$ cat config.mk
export PLATFORM = ihp-sg13g2
export DESIGN_NAME = seg_scan_ctrl
export DESIGN_NICKNAME = d
export VERILOG_FILES = /design/src/rtl/seg_pkg.sv /design/src/rtl/scan_timer.sv /design/src/rtl/seg_scan_ctrl.sv
export SDC_FILE = /design/constraint.sdc
export NUM_CORES = 1
export LEC_CHECK = 0
export ABC_AREA = 0
export BUFFER_PORTS_ARGS = -buffer_cell sg13g2_buf_2
export CAP_MARGIN = 10
export CORE_AREA = 25 25 129 132
export DETAILED_ROUTE_END_ITERATION = 10
export DIE_AREA = 0 0 154 157
export PLACE_DENSITY = 0.8
export SLEW_MARGIN = 5
export SYNTH_ARGS = -nofsm -noshare
export SYNTH_HDL_FRONTEND = slang
export SYNTH_SLANG_ARGS = --single-unit
$ cat constraint.sdc
create_clock -name clk -period 1.8 [get_ports clk]
set_input_delay 0.36 -clock clk [delete_from_list [all_inputs] [get_ports clk]]
set_output_delay 0.36 -clock clk [all_outputs]
set_load 0.02 [all_outputs]
$ cat src/rtl/seg_pkg.sv
// Shared types and constants for the 7-segment scan controller and its timer.
package seg_pkg;

  typedef enum logic {
    SCAN_BLANK = 1'b0,
    SCAN_SHOW  = 1'b1
  } scan_state_t;

  localparam int BCD_W   = 4;
  localparam int BCD_MAX = 9;

  // Counter width able to hold max_count-1, never narrower than one bit.
  function automatic int cnt_width(input int max_count);
    return (max_count < 2) ? 1 : $clog2(max_count);
  endfunction

endpackage

$ cat src/rtl/scan_timer.sv
// Loadable down-counter; expire is high while the count sits at zero (last count).
module scan_timer #(
  parameter int CNT_W = 2
) (
  input  logic             clk,
  input  logic             rst,
  input  logic             reload,
  input  logic [CNT_W-1:0] reload_val,
  output logic             expire,
  output logic             expire_next
);

  logic [CNT_W-1:0] count_reg;
  logic [CNT_W-1:0] count_next;

  always_comb begin
    count_next = count_reg;
    if (reload) begin
      count_next = reload_val;
    end else if (count_reg != '0) begin
      count_next = count_reg - CNT_W'(1);
    end
  end

  always_ff @(posedge clk) begin
    if (rst) begin
      count_reg <= '0;
    end else begin
      count_reg <= count_next;
    end
  end

  assign expire      = (count_reg == '0);
  assign expire_next = (count_next == '0);

endmodule

$ cat src/rtl/seg_scan_ctrl.sv
// Multiplexed scan controller feeding a shared BCD-to-7-segment decoder with a
// double-buffered digit frame, per-digit on-time and inter-digit blanking.
module seg_scan_ctrl
  import seg_pkg::*;
#(
  parameter int NUM_DIGITS   = 4,
  parameter int DIV          = 50000,
  parameter int BLANK_CYCLES = 4
) (
  input  logic                        clk,
  input  logic                        rst,
  input  logic                        load,
  input  logic [BCD_W*NUM_DIGITS-1:0] digits_in,
  input  logic [NUM_DIGITS-1:0]       err_in,
  output logic [BCD_W-1:0]            bcd_out,
  output logic                        err_out,
  output logic [NUM_DIGITS-1:0]       dig_en,
  output logic                        frame_done
);

  localparam int IDX_W = (NUM_DIGITS > 1) ? $clog2(NUM_DIGITS) : 1;
  localparam int CNT_W = cnt_width((DIV > BLANK_CYCLES) ? DIV : BLANK_CYCLES);
  localparam logic [CNT_W-1:0] DIV_LOAD   = CNT_W'(DIV - 1);
  localparam logic [CNT_W-1:0] BLANK_LOAD = CNT_W'(BLANK_CYCLES - 1);
  localparam logic [IDX_W-1:0] LAST_IDX   = IDX_W'(NUM_DIGITS - 1);
  localparam logic [BCD_W-1:0] BCD_LIMIT  = BCD_W'(BCD_MAX);

  scan_state_t                  state_reg, state_next;
  logic [IDX_W-1:0]             idx_reg, idx_next;
  logic                         armed_reg;
  logic [BCD_W*NUM_DIGITS-1:0]  pend_dig_reg, act_dig_reg, act_dig_next;
  logic [NUM_DIGITS-1:0]        pend_err_reg, act_err_reg, act_err_next;
  logic [BCD_W-1:0]             bcd_reg, bcd_next;
  logic                         err_reg, err_next;
  logic [NUM_DIGITS-1:0]        dig_en_reg, dig_en_next;
  logic                         frame_done_reg, frame_done_next;

  logic                         reload;
  logic [CNT_W-1:0]             reload_val;
  logic                         expire, expire_next;
  logic                         commit;
  logic [BCD_W-1:0]             nib [NUM_DIGITS];
  logic [BCD_W-1:0]             show_nib;

  scan_timer #(.CNT_W(CNT_W)) u_timer (
    .clk         (clk),
    .rst         (rst),
    .reload      (reload),
    .reload_val  (reload_val),
    .expire      (expire),
    .expire_next (expire_next)
  );

  // The first edge out of reset arms the timer, so the blanking gap after reset
  // is a full BLANK_CYCLES long, exactly like every other gap.
  always_comb begin
    state_next = state_reg;
    idx_next   = idx_reg;
    reload     = 1'b0;
    reload_val = BLANK_LOAD;
    if (!armed_reg) begin
      reload = 1'b1;
    end else if (expire) begin
      reload = 1'b1;
      if (state_reg == SCAN_BLANK) begin
        state_next = SCAN_SHOW;
        reload_val = DIV_LOAD;
      end else begin
        state_next = SCAN_BLANK;
        idx_next   = (idx_reg == LAST_IDX) ? '0 : idx_reg + IDX_W'(1);
      end
    end
  end

  // Frame boundary: active swaps only here, with a same-cycle load bypassing pending.
  assign commit = armed_reg && (state_reg == SCAN_BLANK) && expire && (idx_reg == '0);

  always_comb begin
    act_dig_next = act_dig_reg;
    act_err_next = act_err_reg;
    if (commit) begin
      act_dig_next = load ? digits_in : pend_dig_reg;
      act_err_next = load ? err_in    : pend_err_reg;
    end
  end

  for (genvar gi = 0; gi < NUM_DIGITS; gi++) begin : g_digit
    assign nib[gi]         = act_dig_next[gi*BCD_W +: BCD_W];
    assign dig_en_next[gi] = (state_next == SCAN_SHOW) && (idx_next == IDX_W'(gi));
  end

  assign show_nib = nib[idx_next];

  always_comb begin
    bcd_next        = '0;
    err_next        = 1'b0;
    frame_done_next = 1'b0;
    if (state_next == SCAN_SHOW) begin
      bcd_next        = show_nib;
      err_next        = act_err_next[idx_next] || (show_nib > BCD_LIMIT);
      frame_done_next = (idx_next == LAST_IDX) && expire_next;
    end
  end

  always_ff @(posedge clk) begin
    if (rst) begin
      state_reg      <= SCAN_BLANK;
      idx_reg        <= '0;
      armed_reg      <= 1'b0;
      pend_dig_reg   <= '0;
      pend_err_reg   <= '0;
      act_dig_reg    <= '0;
      act_err_reg    <= '0;
      bcd_reg        <= '0;
      err_reg        <= 1'b0;
      dig_en_reg     <= '0;
      frame_done_reg <= 1'b0;
    end else begin
      state_reg      <= state_next;
      idx_reg        <= idx_next;
      armed_reg      <= 1'b1;
      if (load) begin
        pend_dig_reg <= digits_in;
        pend_err_reg <= err_in;
      end
      act_dig_reg    <= act_dig_next;
      act_err_reg    <= act_err_next;
      bcd_reg        <= bcd_next;
      err_reg        <= err_next;
      dig_en_reg     <= dig_en_next;
      frame_done_reg <= frame_done_next;
    end
  end

  assign bcd_out    = bcd_reg;
  assign err_out    = err_reg;
  assign dig_en     = dig_en_reg;
  assign frame_done = frame_done_reg;

endmodule

# After elaboration in Yosys (flattened, before gate mapping)
# Cells that the tools add are included.
# op_classes
reduce_logical,15
shifts,0
bitwise,3
n_div,0
add_sub_neg,2
eq_ne,4
magnitude_cmp,3
n_mux,24
multipliers,0
# op_table
operator,n
$mux 16,7
$logic_not 16->1,2
$mux 4,4
$reduce_bool 16->1,1
$sub 16x1->16 const B,1
$bmux 4 s2,1
$logic_and 1x1->1,8
$mux 2,4
$mux 1,7
$eq 2x2->1 const B,3
$gt 4x4->1 const B,1
$logic_not 2->1,2
$ge 3x3->1 const B,1
$lt 2x3->1 const B,1
$not 2->3,1
$add 2x1->2 const B,1
$bmux 1 s2,1
$eq 2x1->1 const B,1
$not 1->1,2
$reduce_or 2->1,1
$logic_or 1x1->1,1
# totals
mem_count,0
ram_bits,0
mem_bits_ro,0
latch_bits,0
in_bits,23
elab_cells,63
regBits,70
output_inout_bits,10

# Depth between registers and ports, before layout
# Gate-level depths: netlist of run 1.
# logic_depth
word_depth,11
depth_mapped,12
ltp_nobuf,8

# Cells and area by module
# Synthesis of run 1 repeated with hierarchy kept, for this count alone.
# hier_totals
cells_unflattened,378
hier_area_um2,6640.4
# by_module_without_submodules
module,area_per_inst_um2,cells_each,seq_area_each_um2,n_inst
seg_scan_ctrl,4662.9,245,2645.4,1
scan_timer,1977.5,133,783.8,1

# Worst setup path before layout of run 1
# Ideal clock, no wire load.
# synth_path
path_kind,flip-flop to flip-flop
start,register u_timer.count_reg[11]
end,"register err_reg, in the netlist err_out"
setup_slack_ps,283
path_stages_with_launch,10
period_less_slack_ps,1517
setup_ps,119
arrival_ps,1398
required_time_ps,1681
n_path_buf,1
path_cell_list,dfrbpq_1 > nor4_2 > nand4_1 > buf_4 > nor2_2 > mux2_1 > mux2_1 > o21ai_1 > a221oi_1 > a21o_1
# synth_via
elab_chain_cells,9
word_cells_on_any_way,19
cone_classes,order compare (1); mux (11); bitwise (2); reduce/logical (5)
# synth_rtl
element,line_no,text
start: declaration,scan_timer.sv:13,logic [CNT_W-1:0] count_reg;
start signal: assignment,scan_timer.sv:29,count_reg <= count_next;
$logic_not 16->1 (*),scan_timer.sv:33,assign expire = (count_reg == '0);
$mux 2 or $logic_and 1x1->1 (tied branches),"seg_scan_ctrl.sv:63, seg_scan_ctrl.sv:76",
$mux 2 or $logic_and 1x1->1 (tied branches),"seg_scan_ctrl.sv:61, seg_scan_ctrl.sv:76",
$not 2->3 (not written as such) or $mux 16 (tied branches),"seg_scan_ctrl.sv:92, seg_scan_ctrl.sv:81",
$bmux 4 s2,seg_scan_ctrl.sv:92,assign show_nib = nib[idx_next];
$mux 4 (not written as such) (2 in a row),seg_scan_ctrl.sv:92,
$gt 4x4->1,seg_scan_ctrl.sv:100,err_next = act_err_next[idx_next] || (show_nib > BCD_LIMIT);
$logic_or 1x1->1,seg_scan_ctrl.sv:100,
end signal: assignment,seg_scan_ctrl.sv:129,err_reg <= err_next;
end: declaration,seg_scan_ctrl.sv:34,"logic err_reg, err_next;"
# Every way passes the cells marked *; elsewhere a longest branch is shown, timed or not. The select of a mux whose other input is x is not followed.
# A chain may end at the register's enable or synchronous reset.

# Worst setup path in the final report of run 1
# layout_path
start,register u_timer.count_reg[12]
end,"register err_reg, in the netlist err_out"
# The elaborated chain is that of the path after synthesis.

==> out/qor.log, run 1 <==
qor: setup_path.crit_start u_timer.count_reg[12]
qor: clock_tree.total_cts_buffers 17
qor: global_routing.largest_net_degree_at_the_start_of_global_routing 17
qor: setup_path.critical_path.max_stage_delay 0.22 ns
qor: synthesis.synth_cell_types 34
qor: setup_path.critPathCapture err_out
qor: place.numPortBuffers 32
qor: routing.route.antenna.remaining_nets 0
qor: routing.dr_wl_metal3 4.70 mm
qor: synthesis.synth.most_common_cell sg13g2_dfrbpq_1
qor: global_routing.gr_overflow_total 0
qor: timing.headroom_to_the_max_slew_limit 90.7%
qor: clock_tree.max_buffers_root_to_sink 2
qor: routing.drt_iter0_drc 194
qor: global_routing.grt_pass1_vias 2779
qor: timing.drv_fanout 1
qor: clock_tree.root_buffer sg13g2_buf_4
qor: setup_path.critPathRequiredTime 2.01 ns
qor: power_and_ir_drop.power_density 530 nW/um2
qor: routing.metal4_wirelength 433 um
qor: global_routing.grtUsageTotal 6.49%
qor: synthesis.yosysWarningCount 1
qor: timing.fmaxAchievable 0.598 GHz
qor: setup_path.crit_path_max_delay_cell_type sg13g2_dfrbpq_1
qor: die.well_tap_count 0
qor: setup_path.critical_path.cell_chain nor4_2 > nand4_1 > buf_2 > or2_1 > buf_4 > o21ai_1 > mux4_1 > and2_2 > a21o_1
qor: synthesis.ys_top_cells_by_count sg13g2_dfrbpq_1 (70), sg13g2_a21oi_1 (39), sg13g2_nor2_1 (39), sg13g2_nand2_1 (25), sg13g2_and2_1 (23)
qor: setup_path.timing.rr.start u_timer.count_reg[12]
qor: die.die_height 157 um
qor: clock_tree.worst_setup_hold_path_clk_slew 0.03 ns
qor: timing.finalWorstPathRequiredPeriod 1.67 ns
qor: setup_path.worst_r2r_endpoint err_out
qor: final_layout.layout-area-overhead-vs-synth 21.2%
qor: die.std_cell_rows 27
qor: final_layout.layout.cell_area.non_filler 7530 um2
qor: flow_run.maxCapViolCount 0
qor: synthesis.synthesis.area_per_instance 17.6 um2
qor: synthesis.synthesized_netlist_cell_count 352
qor: final_layout.nets 508
qor: clock_tree.cts_hold_buf 0
qor: final_layout.multi_input_area 2550 um2
qor: timing.fin_setup_tns 0 ns
qor: outcome.run_status complete, but fails checks
qor: timing.final_max_slew_viol_count 0
qor: routing.drt_drc_violations_left 0
qor: hold_path.holdCritPathClass input pin to register
qor: die.floorplan.die.width 154 um
qor: place.dpl-instance-area 7050 um2
qor: routing.routed_wirelength 10.9 mm
qor: timing.rsz0062_at_grt no
qor: timing.finalClockSkew 0.00539 ns
qor: die.io-pin-count 33
qor: setup_path.r2r_slack 0.13 ns
qor: timing.fin_crit_sh 92.9%
qor: synthesis.dominantRegCellSynth sg13g2_dfrbpq_1
qor: clock_tree.clk_latency_worst_skew_pair 0.33 ns
qor: setup_path.critPathCaptureType register
qor: synthesis.synth.cell_area 6210 um2
qor: final_layout.antenna_cells 0
qor: routing.drt-pass1-iter-count 4
qor: synthesis.fraction_of_the_yosys_area_taken_by_sequential_cells 55.2%
qor: routing.routed_via_density 5.59
qor: setup_path.reg2reg_depth 9
qor: clock_tree.sinks_on_clock_net 70
qor: timing.setup_viol_count_final 0
qor: die.core_area 10500 um2
qor: clock_tree.clock_tree_from_tritoncts built
qor: setup_path.setup.worst_path.start_class register
qor: routing.drt-metal2-wl 5.68 mm
qor: place.finalWeightedCongestion 0.487
qor: power_and_ir_drop.max-vdd-ir-drop 4.00 mV
qor: synthesis.yosys_register_bits 70
qor: routing.dr_total_vias 2755
qor: setup_path.cp.arrival 1.88 ns
qor: die.floorplan.die_area 24200 um2
qor: power_and_ir_drop.power.leakage 230 nW
qor: synthesis.largest_cells_by_area_after_synthesis sg13g2_dfrbpq_1 (55%), sg13g2_a21oi_1 (5.7%), sg13g2_nor2_1 (4.6%), sg13g2_mux2_1 (3.8%), sg13g2_and2_1 (3.4%)
qor: synthesis.synth_top_area_share 55.2%
qor: die.start_util 59.0%
qor: global_routing.antenna_found_initial 0
qor: routing.routed_wire_length_per_instance 22.0 um
qor: hold_path.min_path_cells 2
qor: clock_tree.cts_max_level 4
qor: setup_path.timing.setup.critical_path_class register to register
qor: synthesis.yosys.area.top_type sg13g2_dfrbpq_1
qor: final_layout.seq_area 3430 um2
qor: global_routing.grt_pass1_wl 17.5 mm
qor: timing.final-hold-violation-count 0
qor: timing.tightest_slew 0.233 ns
qor: outcome.failed_checks max-fanout violations
qor: setup_path.cp_max_fo 8
qor: final_layout.final_layout_size_suffix_gt1_share 12.8%
qor: place.half_perimeter_wire_length_after_placement 8.55 mm
qor: final_layout.fillCellCount 479
[cell usage in the layout, fill, tap and decap left out, types with 4 or more instances in the layout]
master	count
sg13g2_a21oi_1	39
sg13g2_or2_1	5
sg13g2_nor3_2	4
sg13g2_xor2_1	4
sg13g2_nand4_1	7
sg13g2_nand2b_1	4
sg13g2_a21o_1	8
sg13g2_buf_1	29
sg13g2_nor2_1	39
sg13g2_mux2_1	13
sg13g2_nand2_1	24
sg13g2_o21ai_1	15
sg13g2_or3_1	4
sg13g2_nand3_1	4
sg13g2_nor3_1	14
sg13g2_buf_8	16
sg13g2_nor2b_1	18
sg13g2_dfrbpq_1	70
sg13g2_a221oi_1	5
sg13g2_tiehi	70
sg13g2_xnor2_1	6
sg13g2_and2_1	23
sg13g2_inv_1	19
sg13g2_buf_2	34
[through the flow]
step                      hold slack, ns  std cells  power [mW]  setup WS [ns]  utilization [%]
after floorplan                    0.272        421        2.74          0.283                -
after CTS                          0.212        491        4.00         0.0572             71.2
final                              0.232        493        3.99          0.127             71.5
after detailed placement           0.278        464        2.88         0.0710             67.0
after global routing               0.204        493        4.16         0.0143             71.5
after global placement             0.275        464        2.86          0.154             67.0
[worst max-delay path: cells and delay by family, from the launching register on]
kind,cells,cell delay [ns]
DFF,1,0.22
muxes,1,0.22
AOI/OAI and AO/OA,2,0.21
buffers and inverters,2,0.25
and+or+nand+nor,4,0.65
[report_power, final]
part / total (mW) / switching, mW / internal (mW)
clock: 1.11 / 0.421 / 0.685
combinational: 0.578 / 0.335 / 0.242
sequential: 2.31 / 0.0514 / 2.25
total: 3.99 / 0.808 / 3.18
[final cells by class]
cell class,count,share of cell area (%)
Sequential cell,70,45.6
Clock buffer,17,5.21
Timing Repair Buffer,65,7.28
Inverter,9,0.651
Clock inverter,10,0.723
Multi-Input combinational cell,252,33.8
Tie cell,70,6.75
[metal layers]
metal / GRT usage, % / up-vias / part of all wire [%]
Metal1: - / 1463 / -
Metal2: 16.5 / 1202 / 52
Metal3: 10.2 / 85 / 43
Metal4: 0 / 5 / 4.0
Metal5: 0 / - / 0.46
[kinds of logic after synthesis]
group,share of synthesized area (%)
AO/OA/AOI/OAI,11.5
flip-flops,55.2
buffers and inverters,3.71
other,0.117
AND/OR/NAND/NOR,22.8
XOR/XNOR,2.34
multiplexers,4.41
[worst min path at each step]
stage / to / start
floorplan: act_dig_reg[12] / act_dig_reg[12]
global placement: dig_en[1] / idx_reg[1]
detailed placement: dig_en[1] / idx_reg[1]
CTS: idx_reg[0] / rst
global route: idx_reg[1] / rst
finish: idx_reg[0] / rst
[what timing repair did]
action                     in CTS  in global routing
resized for setup               0                  1
setup buffers                   0                  2
setup endpoints to repair       0                  2
(Power assumes the default switching activity.)
==> inputs of run 2 (changes only) <==
==> constraint.sdc (replaced) <==
create_clock -name clk -period 1.8 [get_ports clk]
set_input_delay 0.18 -clock clk [delete_from_list [all_inputs] [get_ports clk]]
set_output_delay 0.18 -clock clk [all_outputs]
set_load 0.005 [all_outputs]
==> run 2 against run 1 <==
The run still ends with max-fanout violations unresolved. First-iteration DRC count down 9.8%. Count of clock-buffer cells in the layout unchanged. Combinational power up 1%. Clock power about the same. Non-clock buffer count up 3. Core utilization up 0.19 points. Largest cell class unchanged. Largest power group unchanged.
==> out/qor.log, run 2 (synthesis results as in run 1) <==
qor: final_layout.leading_cell_types_in_the_layout_fill_and_taps_excluded sg13g2_tiehi (70), sg13g2_dfrbpq_1 (69), sg13g2_a21oi_1 (39), sg13g2_nor2_1 (39), sg13g2_buf_1 (34)
qor: clock_tree.max_buffers_root_to_sink 2
qor: global_routing.grt_pass1_vias 2842
qor: setup_path.cp_max_fo 5
qor: die.floorplan.die.width 154 um
qor: die.floorplan.die_area 24200 um2
qor: final_layout.final_layout_size_suffix_gt1_share 12.7%
qor: place.dpl-instance-area 7050 um2
qor: final_layout.final_design_utilization 71.7%
qor: setup_path.cp.arrival 1.96 ns
qor: final_layout.nets 511
qor: hold_path.holdCritPathClass input pin to register
qor: die.core_area 10500 um2
qor: final_layout.fillCellCount 481
qor: timing.finalWorstPathRequiredPeriod 1.75 ns
qor: outcome.failed_checks max-fanout violations
qor: final_layout.final_common_cell sg13g2_tiehi
qor: die.io-pin-count 33
qor: timing.final_max_slew_viol_count 0
qor: final_layout.seq_area 3430 um2
qor: final_layout.post_layout_nonfiller_instances 496
qor: final_layout.multi_input_area 2550 um2
qor: clock_tree.clock_tree_from_tritoncts built
qor: setup_path.r2r_slack 0.05 ns
qor: timing.drv_fanout 1
qor: final_layout.layout.cell_area.non_filler 7550 um2
qor: flow_run.maxCapViolCount 0
qor: setup_path.reg2reg_depth 10
qor: setup_path.critPathCapture err_out
qor: power_and_ir_drop.max-vdd-ir-drop 3.99 mV
qor: die.well_tap_count 0
qor: clock_tree.clk_latency_worst_skew_pair 0.33 ns
qor: timing.tightest_slew 0.229 ns
qor: place.dpl_worst_slack 0.0671 ns
qor: timing.final.setup.worst_slack 0.0547 ns
qor: clock_tree.root_buffer sg13g2_buf_4
qor: die.start_util 59.0%
qor: timing.fmaxAchievable 0.573 GHz
qor: outcome.run_status complete, but fails checks
qor: die.die_height 157 um
qor: setup_path.crit_start u_timer.count_reg[12]
qor: setup_path.worst_r2r_endpoint err_out
qor: setup_path.timing.rr.start u_timer.count_reg[12]
qor: timing.final-hold-violation-count 0
qor: clock_tree.worst_setup_hold_path_clk_slew 0.03 ns
qor: place.dpl.cell_count 464
qor: routing.drt-pass1-iter-count 4
qor: clock_tree.cts_max_level 4
qor: setup_path.critPathRequiredTime 2.02 ns
qor: routing.routed_wirelength 11.0 mm
qor: place.half_perimeter_wire_length_after_placement 8.58 mm
qor: global_routing.grtUsageTotal 6.57%
qor: die.std_cell_rows 27
qor: setup_path.setup.worst_path.start_class register
qor: global_routing.largest_net_degree_at_the_start_of_global_routing 17
qor: routing.routed_wire_length_per_instance 22.2 um
qor: routing.routed_via_density 5.66
qor: global_routing.grt_pass1_wl 17.8 mm
qor: setup_path.critPathCaptureType register
qor: power_and_ir_drop.power_density 531 nW/um2
qor: final_layout.antenna_cells 0
qor: routing.drt_iter0_drc 175
qor: timing.headroom_to_the_max_slew_limit 90.9%
qor: routing.route.antenna.remaining_nets 0
qor: global_routing.antenna_found_initial 0
qor: global_routing.gr_overflow_total 0
qor: place.numPortBuffers 32
qor: timing.fin_crit_sh 97.0%
qor: routing.dr_total_vias 2805
qor: clock_tree.cts_hold_buf 0
qor: final_layout.layout-area-overhead-vs-synth 21.5%
qor: clock_tree.total_cts_buffers 17
qor: place.finalWeightedCongestion 0.487
qor: hold_path.hp-start rst
qor: clock_tree.sinks_on_clock_net 70
qor: timing.finalClockSkew 0.00581 ns
qor: power_and_ir_drop.power.leakage 227 nW
qor: timing.hold_ws 0.0574 ns
qor: routing.drt_drc_violations_left 0
qor: timing.setup_viol_count_final 0
qor: setup_path.timing.setup.critical_path_class register to register
[run 2: cell types whose count changed in the layout (fill, tap and decap cells not counted), sizes merged]
cell / previous run / this run
buf: 82 / 85
[run 2: worst min-delay path by stage]
stage | end | cells after the start
after global routing | act_dig_reg[9] | 2
final | idx_reg[1] | 2
after detailed placement | dig_en[1] | 1
after global placement | dig_en[1] | 1
after floorplan | act_dig_reg[12] | 2
after CTS | act_dig_reg[9] | 2
[run 2: critical path: stages, from the launching register on]
cell and delay, ns:
sg13g2_dfrbpq_2 0.21, sg13g2_nor4_2 0.20, sg13g2_nand4_1 0.22, sg13g2_buf_2 0.14, sg13g2_buf_1 0.12, sg13g2_nor3_1 0.14
sg13g2_a21oi_1 0.09, sg13g2_a221oi_1 0.20, sg13g2_a21oi_2 0.07, sg13g2_o21ai_1 0.11, sg13g2_a21o_1 0.13
[run 2: per-layer routing]
| metal | GRT usage [%] | vias to the layer above | wire, um |
|---|---|---|---|
| Metal5 | 0 | - | 0 |
| Metal2 | 16.9 | 1261 | 5860 |
| Metal4 | 0 | 0 | 311 |
| Metal1 | - | 1475 | - |
| Metal3 | 10.3 | 69 | 4850 |
[run 2: power by group]
group	total [mW]	switching, mW	internal, mW
sequential	2.30	0.0478	2.25
combinational	0.584	0.338	0.245
clock	1.12	0.433	0.686
[run 2: final cells by class]
type                       instances  area share [%]
clock buffer                      17            5.19
timing repair buffer              68            7.43
tie                               70            6.73
clock inverter                    10           0.721
sequential                        70            45.5
multi-input combinational        252            33.8
inverter                           9           0.649
[run 2: what timing repair did]
| item | CTS | global route |
|---|---|---|
| setup endpoints to repair | 0 | 2 |
| gates resized for setup | 0 | 4 |
| setup buffers | 0 | 5 |
[run 2: through the flow]
step           setup TNS, ns  total power [mW]
6_report                   0              4.01
5_1_grt              -0.0813              4.16
4_1_cts                    0              3.99
3_5_place_dp               0              2.87
3_3_place_gp               0              2.85
2_1_floorplan              0              2.74
==> inputs of run 3 (changes only) <==
- PLACE_DENSITY: 0.8 -> 0.81
==> run 3 against run 2 <==
The flow still finishes with violations (max-fanout violations). Die area is the same. Fmax is 2.5% higher. First-iteration DRC count is 22% higher. Critical path type unchanged. Sequential cell count stayed put. Sequential power barely moved. Largest cell class unchanged. Critical path depth fell by 2.
==> out/qor.log, run 3 (synthesis results as in run 1) <==
qor: timing.finalClockSkew 0.00575 ns
qor: power_and_ir_drop.power_density 530 nW/um2
qor: hold_path.holdCritPathClass input pin to register
qor: die.floorplan.die.width 154 um
qor: final_layout.layout.cell_area.non_filler 7520 um2
qor: place.finalWeightedCongestion 0.495
qor: die.well_tap_count 0
qor: power_and_ir_drop.p_clk_share 27.9%
qor: die.floorplan.die_area 24200 um2
qor: power_and_ir_drop.switching_portion_of_total_power 20.3%
qor: setup_path.cp.arrival 1.92 ns
qor: clock_tree.cts_hold_buf 0
qor: final_layout.leading_cell_types_in_the_layout_fill_and_taps_excluded sg13g2_dfrbpq_1 (70), sg13g2_tiehi (70), sg13g2_a21oi_1 (39), sg13g2_nor2_1 (38), sg13g2_buf_2 (35)
qor: flow_run.maxCapViolCount 0
qor: timing.final-hold-violation-count 0
qor: global_routing.grt_pass1_wl 17.2 mm
qor: place.dpl.cell_count 461
qor: place.numPortBuffers 32
qor: setup_path.critPathRequiredTime 2.02 ns
qor: routing.routed_wire_length_per_instance 21.5 um
qor: timing.finalWorstPathRequiredPeriod 1.70 ns
qor: clock_tree.cts_max_level 4
qor: clock_tree.worst_setup_hold_path_clk_slew 0.04 ns
qor: timing.headroom_to_the_max_slew_limit 90.5%
qor: routing.dr_total_vias 2736
qor: clock_tree.root_buffer sg13g2_buf_4
qor: final_layout.final_layout_size_suffix_gt1_share 13.0%
qor: global_routing.gr_overflow_total 0
qor: timing.fin_crit_sh 94.6%
qor: power_and_ir_drop.power.leakage 229 nW
qor: place.dpl_worst_slack 0.0707 ns
qor: clock_tree.sinks_on_clock_net 70
qor: die.std_cell_rows 27
qor: timing.final_max_slew_viol_count 0
qor: global_routing.grt_pass1_vias 2839
qor: power_and_ir_drop.power.net_switching 0.809 mW
qor: power_and_ir_drop.power_frac_comb 14.3%
qor: power_and_ir_drop.totalPowerFinal 3.99 mW
qor: routing.routed_wirelength 10.6 mm
qor: setup_path.cp_max_fo 8
qor: power_and_ir_drop.proportion_of_power_drawn_by_flip_flops_and_latches 57.8%
qor: routing.drt_drc_violations_left 0
qor: timing.final.setup.worst_slack 0.0966 ns
qor: die.core_area 10500 um2
qor: power_and_ir_drop.max-vdd-ir-drop 6.14 mV
qor: setup_path.timing.setup.critical_path_class register to register
qor: global_routing.largest_net_degree_at_the_start_of_global_routing 17
qor: die.die_height 157 um
qor: global_routing.antenna_found_initial 0
qor: setup_path.r2r_slack 0.1 ns
qor: power_and_ir_drop.internal_power 3.18 mW
qor: timing.fmaxAchievable 0.587 GHz
qor: outcome.failed_checks max-fanout violations
qor: timing.tightest_slew 0.239 ns
qor: clock_tree.clk_latency_worst_skew_pair 0.33 ns
qor: place.dpl-instance-area 7030 um2
qor: routing.routed_via_density 5.55
qor: clock_tree.clock_tree_from_tritoncts built
qor: final_layout.post_layout_nonfiller_instances 493
qor: setup_path.setup.worst_path.start_class register
qor: timing.drv_fanout 1
qor: global_routing.grtUsageTotal 6.33%
qor: clock_tree.max_buffers_root_to_sink 2
qor: final_layout.layout-area-overhead-vs-synth 21.2%
qor: die.io-pin-count 33
qor: routing.drt-pass1-iter-count 4
qor: timing.hold_ws 0.0286 ns
qor: die.start_util 59.0%
qor: timing.setup_viol_count_final 0
qor: final_layout.antenna_cells 0
qor: setup_path.critPathCaptureType register
qor: final_layout.fillCellCount 491
qor: routing.route.antenna.remaining_nets 0
qor: routing.drt_iter0_drc 214
qor: place.half_perimeter_wire_length_after_placement 8.31 mm
qor: final_layout.nets 508
qor: clock_tree.total_cts_buffers 17
qor: outcome.run_status complete, but fails checks
-- run 3: cell types whose count changed in the layout (fill, tap and decap cells not counted) --
cell	change
sg13g2_buf_1	-4
sg13g2_buf_2	+2
sg13g2_buf_4	-1
sg13g2_dfrbpq_1	+1
sg13g2_dfrbpq_2	-1
sg13g2_nor2_1	-1
sg13g2_nor2_2	+1
-- run 3: timing repair --
| action | in CTS | in global routing |
|---|---|---|
| endpoints found under the setup margin | 0 | 4 |
| setup buffers | 0 | 5 |
| gates resized for setup | 0 | 3 |
-- run 3: layout make-up --
type	instances	area, um2	share of cell area [%]
timing repair buffer	65	535	7.11
sequential	70	3430	45.6
clock inverter	10	54.4	0.723
clock buffer	17	392	5.21
tie	70	508	6.75
multi-input combinational	252	2560	34.0
inverter	9	49.0	0.651
-- run 3: metrics by stage --
step | util [%] | setup TNS [ns]
2_1_floorplan | - | 0
5_1_grt | 71.4 | -0.000457
4_1_cts | 71.0 | 0
3_3_place_gp | 66.7 | 0
6_report | 71.4 | 0
3_5_place_dp | 66.7 | 0
-- run 3: per-layer routing --
metal / up-vias / track usage, % / wire [um]
Metal5: - / 0 / 22
Metal4: 5 / 0.154 / 202
Metal3: 56 / 10.2 / 4860
Metal2: 1206 / 15.6 / 5490
Metal1: 1469 / - / -
-- run 3: critical path: stages (launching register included) --
cell and delay (ns):
sg13g2_dfrbpq_1 0.22, sg13g2_nor4_2 0.21, sg13g2_nand4_1 0.23, sg13g2_or2_2 0.24
sg13g2_buf_2 0.13, sg13g2_o21ai_1 0.13, sg13g2_mux4_1 0.21, sg13g2_and2_2 0.12
sg13g2_a21o_1 0.09
-- run 3: final timing paths --
path	from	end	cells after the start
worst max-delay path	u_timer.count_reg[12]	err_out	8
worst min-delay path	rst	u_timer.count_reg[2]	2
worst max register to register	u_timer.count_reg[12]	err_out	8
worst min register to register	idx_reg[1]	dig_en[1]	1
-- run 3: power groups by stage --
stage	combinational (mW)	sequential, mW	clock, mW
2_1_floorplan	0.427	2.31	0
3_3_place_gp	0.529	2.32	0
4_1_cts	0.544	2.30	1.14
6_report	0.572	2.30	1.11
3_5_place_dp	0.541	2.32	0
5_1_grt	0.639	2.31	1.20
